==> config.mk <==
export PLATFORM = asap7
export DESIGN_NAME = uart_rx_configurable
export DESIGN_NICKNAME = d
export VERILOG_FILES = /design/src/rtl/uart_rx_configurable.sv
export SDC_FILE = /design/constraint.sdc
export NUM_CORES = 1
export LEC_CHECK = 0
export CAP_MARGIN = 20
export CORE_UTILIZATION = 30
export CORNER = BC
export CTS_BUF_LIST = BUFx4_ASAP7_75t_R BUFx8_ASAP7_75t_R
export CTS_CLUSTER_SIZE = 20
export DETAILED_ROUTE_END_ITERATION = 10
export DONT_BUFFER_PORTS = 1
export PLACE_DENSITY = 0.53
export SLEW_MARGIN = 20
export SYNTH_ARGS = -nofsm -noshare
export SYNTH_HDL_FRONTEND = slang
export SYNTH_SLANG_ARGS = --single-unit
export TNS_END_PERCENT = 50
==> constraint.sdc <==
# times in ps, capacitances in fF
create_clock -name clk -period 390 [get_ports clk]
set_clock_uncertainty 5 [all_clocks]
set_input_delay 0 -clock clk [delete_from_list [all_inputs] [get_ports clk]]
set_output_delay 0 -clock clk [all_outputs]
set_load 10 [all_outputs]
==> src/rtl/uart_rx_configurable.sv <==
`default_nettype none
// ============================================================================
// Module   : uart_rx_configurable
// Brief    : Oversampling UART receiver with optional parity, one or two stop
//            bits and a single-word holding register with overrun detection.
//            Define UART_RX_MAJORITY_EN for 2-of-3 majority bit decisions.
// Revision : 1.0 - initial release
// ============================================================================
module uart_rx_configurable #(
    parameter int DATA_BITS  = 8,
    parameter int OVERSAMPLE = 16
) (
    input  logic                 clk,
    input  logic                 reset,
    input  logic                 rx_en,
    input  logic [15:0]          baud_div,
    input  logic [1:0]           parity_mode,
    input  logic                 stop2,
    input  logic                 rxd,
    input  logic                 rx_ready,
    output logic [DATA_BITS-1:0] rx_data,
    output logic                 rx_valid,
    output logic                 rx_ferror,
    output logic                 rx_perror,
    output logic                 rx_overrun
);

    localparam int                  c_TICK_W    = $clog2(OVERSAMPLE);
    localparam logic [c_TICK_W-1:0] c_last_tick = c_TICK_W'(OVERSAMPLE - 1);
`ifdef UART_RX_MAJORITY_EN
    localparam logic [c_TICK_W-1:0] c_m0_tick   = c_TICK_W'(OVERSAMPLE / 2 - 2);
    localparam logic [c_TICK_W-1:0] c_m1_tick   = c_TICK_W'(OVERSAMPLE / 2 - 1);
    localparam logic [c_TICK_W-1:0] c_vote_tick = c_TICK_W'(OVERSAMPLE / 2);
`else
    localparam logic [c_TICK_W-1:0] c_vote_tick = c_TICK_W'(OVERSAMPLE / 2 - 1);
`endif

    localparam logic [2:0] c_st_idle   = 3'd0;
    localparam logic [2:0] c_st_start  = 3'd1;
    localparam logic [2:0] c_st_data   = 3'd2;
    localparam logic [2:0] c_st_parity = 3'd3;
    localparam logic [2:0] c_st_stop1  = 3'd4;
    localparam logic [2:0] c_st_stop2  = 3'd5;

    logic [2:0]           r_state;
    logic [2:0]           w_state_nxt;
    logic                 r_sync1, r_sync2, r_rxd_prev;
    logic                 w_fall;
    logic [15:0]          r_baud_cnt, r_div;
    logic                 w_tick;
    logic [c_TICK_W-1:0]  r_tick_cnt;
    logic                 w_sample, w_bit_end, w_bit;
    logic [DATA_BITS-1:0] r_shift;
    logic [3:0]           r_bit_cnt;
    logic                 r_par_acc, r_perr, r_ferr, r_done;
    logic [1:0]           r_par_mode;
    logic                 r_stop2;
    logic                 w_par_on;
    logic                 w_start_frame, w_shift_en, w_par_en, w_stop_en, w_frame_end;

    // Synchroniser plus one extra stage for falling-edge detection
    always_ff @(posedge clk or posedge reset) begin
        if (reset) begin
            r_sync1    <= 1'b1;
            r_sync2    <= 1'b1;
            r_rxd_prev <= 1'b1;
        end else begin
            r_sync1    <= rxd;
            r_sync2    <= r_sync1;
            r_rxd_prev <= r_sync2;
        end
    end
    assign w_fall = r_rxd_prev & ~r_sync2;

    // Divider reload happens only on wrap so a live baud_div change never truncates a tick
    always_ff @(posedge clk or posedge reset) begin
        if (reset) begin
            r_baud_cnt <= '0;
            r_div      <= '0;
        end else if (!rx_en) begin
            r_baud_cnt <= '0;
            r_div      <= baud_div;
        end else if (r_baud_cnt >= r_div) begin
            r_baud_cnt <= '0;
            r_div      <= baud_div;
        end else begin
            r_baud_cnt <= r_baud_cnt + 16'd1;
        end
    end
    assign w_tick = rx_en && (r_baud_cnt >= r_div);

    assign w_sample  = w_tick && (r_state != c_st_idle) && (r_tick_cnt == c_vote_tick);
    assign w_bit_end = w_tick && (r_tick_cnt == c_last_tick);
    assign w_par_on  = (r_par_mode == 2'b01) || (r_par_mode == 2'b10);

`ifdef UART_RX_MAJORITY_EN
    logic r_m0, r_m1;
    always_ff @(posedge clk or posedge reset) begin
        if (reset) begin
            r_m0 <= 1'b1;
            r_m1 <= 1'b1;
        end else if (w_tick) begin
            if (r_tick_cnt == c_m0_tick) r_m0 <= r_sync2;
            if (r_tick_cnt == c_m1_tick) r_m1 <= r_sync2;
        end
    end
    assign w_bit = (r_m0 & r_m1) | (r_m0 & r_sync2) | (r_m1 & r_sync2);
`else
    assign w_bit = r_sync2;
`endif

    always_ff @(posedge clk or posedge reset) begin
        if (reset) r_state <= c_st_idle;
        else       r_state <= w_state_nxt;
    end

    always_comb begin
        w_state_nxt = r_state;
        if (!rx_en) begin
            w_state_nxt = c_st_idle;
        end else begin
            case (r_state)
                c_st_idle:   if (w_fall) w_state_nxt = c_st_start;
                c_st_start: begin
                    if (w_sample && w_bit) w_state_nxt = c_st_idle;
                    else if (w_bit_end)    w_state_nxt = c_st_data;
                end
                c_st_data:
                    if (w_bit_end && (r_bit_cnt == 4'(DATA_BITS)))
                        w_state_nxt = w_par_on ? c_st_parity : c_st_stop1;
                c_st_parity: if (w_bit_end) w_state_nxt = c_st_stop1;
                c_st_stop1: begin
                    if (w_sample && !r_stop2) w_state_nxt = c_st_idle;
                    else if (w_bit_end)       w_state_nxt = c_st_stop2;
                end
                c_st_stop2:  if (w_sample) w_state_nxt = c_st_idle;
                default:     w_state_nxt = c_st_idle;
            endcase
        end
    end

    always_comb begin
        w_start_frame = (r_state == c_st_idle) && rx_en && w_fall;
        w_shift_en    = (r_state == c_st_data) && w_sample;
        w_par_en      = (r_state == c_st_parity) && w_sample;
        w_stop_en     = ((r_state == c_st_stop1) || (r_state == c_st_stop2)) && w_sample;
        w_frame_end   = w_stop_en && ((r_state == c_st_stop2) || !r_stop2);
    end

    always_ff @(posedge clk or posedge reset) begin
        if (reset) begin
            r_tick_cnt <= '0;
        end else if (!rx_en || (r_state == c_st_idle) || (w_state_nxt == c_st_idle)) begin
            r_tick_cnt <= '0;
        end else if (w_tick) begin
            r_tick_cnt <= (r_tick_cnt == c_last_tick) ? '0 : r_tick_cnt + 1'b1;
        end
    end

    // Framing options are frozen at the start edge for the whole frame
    always_ff @(posedge clk or posedge reset) begin
        if (reset) begin
            r_shift    <= '0;
            r_bit_cnt  <= '0;
            r_par_acc  <= 1'b0;
            r_perr     <= 1'b0;
            r_ferr     <= 1'b0;
            r_par_mode <= 2'b00;
            r_stop2    <= 1'b0;
            r_done     <= 1'b0;
        end else begin
            r_done <= w_frame_end;
            if (w_start_frame) begin
                r_par_mode <= parity_mode;
                r_stop2    <= stop2;
                r_bit_cnt  <= '0;
                r_par_acc  <= 1'b0;
                r_perr     <= 1'b0;
                r_ferr     <= 1'b0;
            end
            if (w_shift_en) begin
                r_shift   <= {w_bit, r_shift[DATA_BITS-1:1]};
                r_bit_cnt <= r_bit_cnt + 4'd1;
                r_par_acc <= r_par_acc ^ w_bit;
            end
            if (w_par_en)
                r_perr <= w_bit ^ r_par_acc ^ (r_par_mode == 2'b10);
            if (w_stop_en && !w_bit)
                r_ferr <= 1'b1;
        end
    end

    always_ff @(posedge clk or posedge reset) begin
        if (reset) begin
            rx_data    <= '0;
            rx_valid   <= 1'b0;
            rx_ferror  <= 1'b0;
            rx_perror  <= 1'b0;
            rx_overrun <= 1'b0;
        end else begin
            if (r_done && (!rx_valid || rx_ready)) begin
                rx_data   <= r_shift;
                rx_ferror <= r_ferr;
                rx_perror <= r_perr;
                rx_valid  <= 1'b1;
            end else if (rx_valid && rx_ready) begin
                rx_valid  <= 1'b0;
            end
            if (rx_valid && rx_ready)
                rx_overrun <= 1'b0;
            else if (r_done && rx_valid)
                rx_overrun <= 1'b1;
        end
    end

endmodule
`default_nettype wire

# [Word level (Yosys, flattened, before mapping)]
# Cells that the tools add are included.
[word_totals] reg_bits=73 inputBits=24 wordCells=103
[classes] n_addsub=3 magnitude_cmp=1 n_eq_ne=11 n_mux=28 bitwise_logic=4 reduce_logical=36
[op_table] operator="16-bit two-way mux" n=4
[op_table] operator="3-bit two-way mux" n=10
[op_table] operator="4-bit two-way mux" n=5
[op_table] operator="3-bit one-hot mux with 6 select lines" n=1
[op_table] operator="1-bit logical AND" n=17
[op_table] operator="16-bit by 1-bit adder with 16-bit output, second input constant" n=1
[op_table] operator="16-bit >= comparator" n=1
[op_table] operator="2-bit nonzero test" n=6
[op_table] operator="4-bit by 1-bit adder with 4-bit output, second input constant" n=2
[op_table] operator="4-bit equality test, second input constant" n=2
[op_table] operator="1-bit two-way mux" n=8
[op_table] operator="3-bit by 2-bit equality test with 1-bit output, second input constant" n=2
[op_table] operator="3-bit equality test, second input constant" n=2
[op_table] operator="3-bit zero test" n=2
[op_table] operator="1-bit logical OR" n=6
[op_table] operator="4-bit by 3-bit equality test with 1-bit output, second input constant" n=1
[op_table] operator="1-bit zero test" n=4
[op_table] operator="3-bit by 1-bit equality test with 1-bit output, second input constant" n=1
[op_table] operator="3-bit nonzero test" n=1
[op_table] operator="2-bit by 1-bit equality test with 1-bit output, second input constant" n=1
[op_table] operator="2-bit equality test, second input constant" n=1
[op_table] operator="2-bit by 1-bit inequality test with 1-bit output, second input constant" n=1
[op_table] operator="1-bit XOR" n=2
[op_table] operator="1-bit AND" n=1
[op_table] operator="1-bit inverter" n=1

# [Depth between registers and ports, before layout]
[depth] depth_word=11 ltp_mapped=10 ltp_nobuf=9

# [Worst setup path before layout]
# OpenSTA, ideal clock, no wires.
[synth_timing] kind="register to register" startpoint="reg r_baud_cnt[14]" endpoint="reg r_div[15]" setup_ps=14.7 t_arrival_ps=271.9 t_required_ps=370.3 slack_ps=98.4 stages_incl_launch_ff=11 n_path_buf=2 path_cell_list="DFFASRHQNx1 -> XNOR2x1 -> OA211x2 -> OA211x2 -> AND4x1 -> AOI211x1 -> BUFx3 -> AND2x4 -> BUFx3 -> NAND2x1 -> OA21x2"
[synth_between] elab_chain_cells=2
[synth_rtl] element="start, declared" line="49" text="logic [15:0] r_baud_cnt, r_div;"
[synth_rtl] element="start signal, assigned" line="87" text="r_baud_cnt <= r_baud_cnt + 16'd1;"
[synth_rtl] element="16-bit >= comparator" line="83" text="end else if (r_baud_cnt >= r_div) begin"
[synth_rtl] element="2-bit by 1-bit inequality test with 1-bit output (no line)"
[synth_rtl] element="end signal, assigned" line="82" text="r_div <= baud_div;"
[synth_rtl] element="end signal, assigned" line="85" text="r_div <= baud_div;"
[synth_rtl] element="end, declared" line="49"
# No other way between the ends.
# A chain may end at the register's enable or synchronous reset.

# [Worst setup path after layout]
[layout_timing] startpoint="reg r_div[15]" endpoint="reg r_div[5]"
[layout_between] elab_chain_cells=2
[layout_rtl] element="16-bit >= comparator" line="83"
[layout_rtl] element="2-bit by 1-bit inequality test with 1-bit output (no line)"
# No other way between the ends.

==> flow_summary_export.csv <==
group,metric,value,unit
placed_design,port_buffers,0,
synth,synth.top_cell.area_share,0.505,
synth,ys_async_sr_fraction,1.00,
finish,final_nets,584,
synth,seq_area_frac_synth,0.505,
die,die_height,15.5,um
drt,wire_per_inst,1.55,um
worst_hold_path,hold_path_class,"in2async",
die,rows,49,
grt,grtUsageTotal,0.0542,
clock_network,cts_inserted_buffers,9,
drt,final_antenna_net_count,0,
synth,ys_warn_count,1,
sta,setup_viol,0,
grt,grt_overflow,0,
synth,syn_area,54.8,um^2
sta,worst_pin_slew,137,ps
synth,synthTopCellsByArea,"DFFASRHQNx1 51%, OA21x2 7.5%, NAND2x1 6.2%",
die,core-area,178,um^2
drt,dr.pass1.iters,4,
grt,grt_pass1_vias,3707,
placed_design,dp_hpwl,648,um
power,ir_worst_vdd,1.83,mV
clock_network,cts.sinks,73,
clock_network,ctsLongestPathBuffers,2,
sta,finalHoldViolations,0,
placed_design,place_ws,85.4,ps
worst_setup_path,start_kind,"flop",
synth,ys.flop_type,"DFFASRHQNx1",
synth,synth_most_common_cell,"DFFASRHQNx1",
finish,drive_gt1_frac,0.400,
drt,drc,0,
sta,post-route-min-period,328,ps
clock_network,clk_pin_slew,19,ps
clock_network,cts_setup_buffers,0,
synth,syn_inst,367,
worst_setup_path,worstPathRequired,420,ps
power,p_leak,34.0,nW
outcome,outcome,"finished clean",
worst_setup_path,critPathKind,"reg2reg",
job,drv_cap,0,
sta,finalSetupTns,0,ps
sta,rsz0062_at_grt,"no",
synth,avgSynthCellArea,0.149,um^2
sta,slew_headroom,0.572,
synth,synthTopCellsByCount,"73 x DFFASRHQNx1, 49 x INVx1, 40 x OA21x2",
clock_network,cts_tree,"done",
sta,fmax,3.05,GHz
die,ios,36,
clock_network,clk_latency,48,ps
synth,synth_top_area_cell,"DFFASRHQNx1",
grt,grt_first_pass_wirelength,1700,um
drt,vias,3934,
worst_setup_path,cp_data_arrival_time,358,ps
die,fp.dieW,15.5,um
power,power,0.000503,W
die,start_util,0.308,
die,die_area,241,um^2
power,powerDensity,7160,nW/um^2
finish,area_delta_synth_final,28.4,%
grt,grt_start_max_net_pins,46,
finish,n_antenna_cell,0,
drt,drt_iter0_drc,88,
placed_design,dp.cells,529,
sta,setup_ws,61.8,ps
synth,synth_cell_types,35,
placed_design,gp_congestion,0.538,
worst_setup_path,critical_path_peak_fanout,45,
drt,viasPerCell,5.93,
drt,drt_wl_total,1030,um
worst_setup_path,crit_path_end_kind,"flop",
sta,slew_viol_final,0,
sta,post-route-period-util,0.842,
clock_network,htree_levels,3,
synth,ys_ff_latch,73,
finish,final_cell_count_no_fill,663,
clock_network,root_buffer,"BUFx4",
timing repair:
item / in CTS / in global routing
hold buffers: 112 / 6
endpoints found under the hold margin: 102 / 2
gates resized for setup: 0 / 0
through the flow:
| step | hold WS, ps | utilization | instance area, um^2 |
|---|---|---|---|
| global placement | -14.9 | 0.339 | 60.2 |
| floorplan | -15.0 | - | 57.9 |
| global route | 1.26 | 0.395 | 70.3 |
| finish | 0.0498 | 0.395 | 70.3 |
| CTS | -33.2 | 0.393 | 69.9 |
| detailed placement | -14.9 | 0.339 | 60.2 |
power breakdown:
group	total [W]	leakage (nW)	switching, W	internal (W)
clock	0.000178	1.10	0.000104	0.0000736
sequential	0.000224	8.18	0.0000127	0.000211
combinational	0.000102	24.8	0.0000486	0.0000531
total	0.000503	34.0	0.000165	0.000338
critical path, cell delays in order (launching register included):
cell	delay [ps]
DFFASRHQNx1	55
XNOR2x1	19
OA211x2	22
OA211x2	22
AND4x1	22
AOI211x1	14
BUFx3	28
AND2x4	33
NAND2x1	22
OA21x2	18
BUFx2	13
BUFx2	12
sequential cells by signal, indices dropped and copies added (netlist names), 2 cells and up:
name        count
r_baud_cnt     16
r_div          16
r_shift         8
rx_data         8
r_bit_cnt       4
r_tick_cnt      4
r_state         3
r_par_mode      2
final timing paths:
kind | start | end | slack [ps] | cells after the start
worst max-delay path | r_div[15] | r_div[5] | 62 | 11
worst min-delay path | reset | r_sync1 | 0.05 | 6
worst max register to register | r_div[15] | r_div[5] | 62 | 11
worst min register to register | r_sync1 | r_sync2 | 26 | 1
max in group asynchronous | reset | r_state[0] | 322 | 6
min in group clk | rx_en | r_baud_cnt[1] | 1 | 4
cells by family (layout without fill, tap and decap cells):
family | count (synthesis) | after routing | share of synthesized area
XOR/XNOR | 13 | 13 | 0.0389
flip-flops | 73 | 73 | 0.505
AO/OA/AOI/OAI | 89 | 89 | 0.186
other | 1 | 73 | 0.000799
AND/OR/NAND/NOR | 130 | 130 | 0.214
buffers and inverters | 61 | 187 | 0.0554
area by class of cell:
cell class                 instances  area (um^2)
clock buffer                      11         1.12
clock inverter                     5        0.379
fill                             870          108
inverter                          50         2.22
multi-input combinational        232         24.0
sequential                        73         27.7
tap                               98         2.86
tie                               73         3.19
timing repair buffer             121         8.86
routing by layer:
| metal | track usage | wire length [um] | vias to the layer above | share of wire |
|---|---|---|---|---|
| M4 | 0.0149 | 70 | 43 | 0.068 |
| M7 | 0 | 0 | - | 0 |
| M2 | 0.124 | 423 | 2159 | 0.41 |
| M3 | 0.103 | 487 | 187 | 0.48 |
| M1 | - | - | 1545 | - |
| M5 | 0.0238 | 44 | 0 | 0.043 |
| M6 | 0 | 0 | 0 | 0 |
layout by cell type, fill, tap and decap left out, types with 4 or more instances in the layout:
cell and n:
AND2x2 14, BUFx2 118, OAI21x1 4, INVx1 48, OR3x1 17, OA21x2 40, NOR2x1 14, AO21x1 10
BUFx4 11, DFFASRHQNx1 73, AO22x1 5, AOI21x1 8, INVx2 5, OR2x2 10, NAND2x1 39, XNOR2x2 8
AND3x1 23, OA211x2 7, TIEHIx1 73, OR4x1 5
Power figures use the tool's default switching activity.
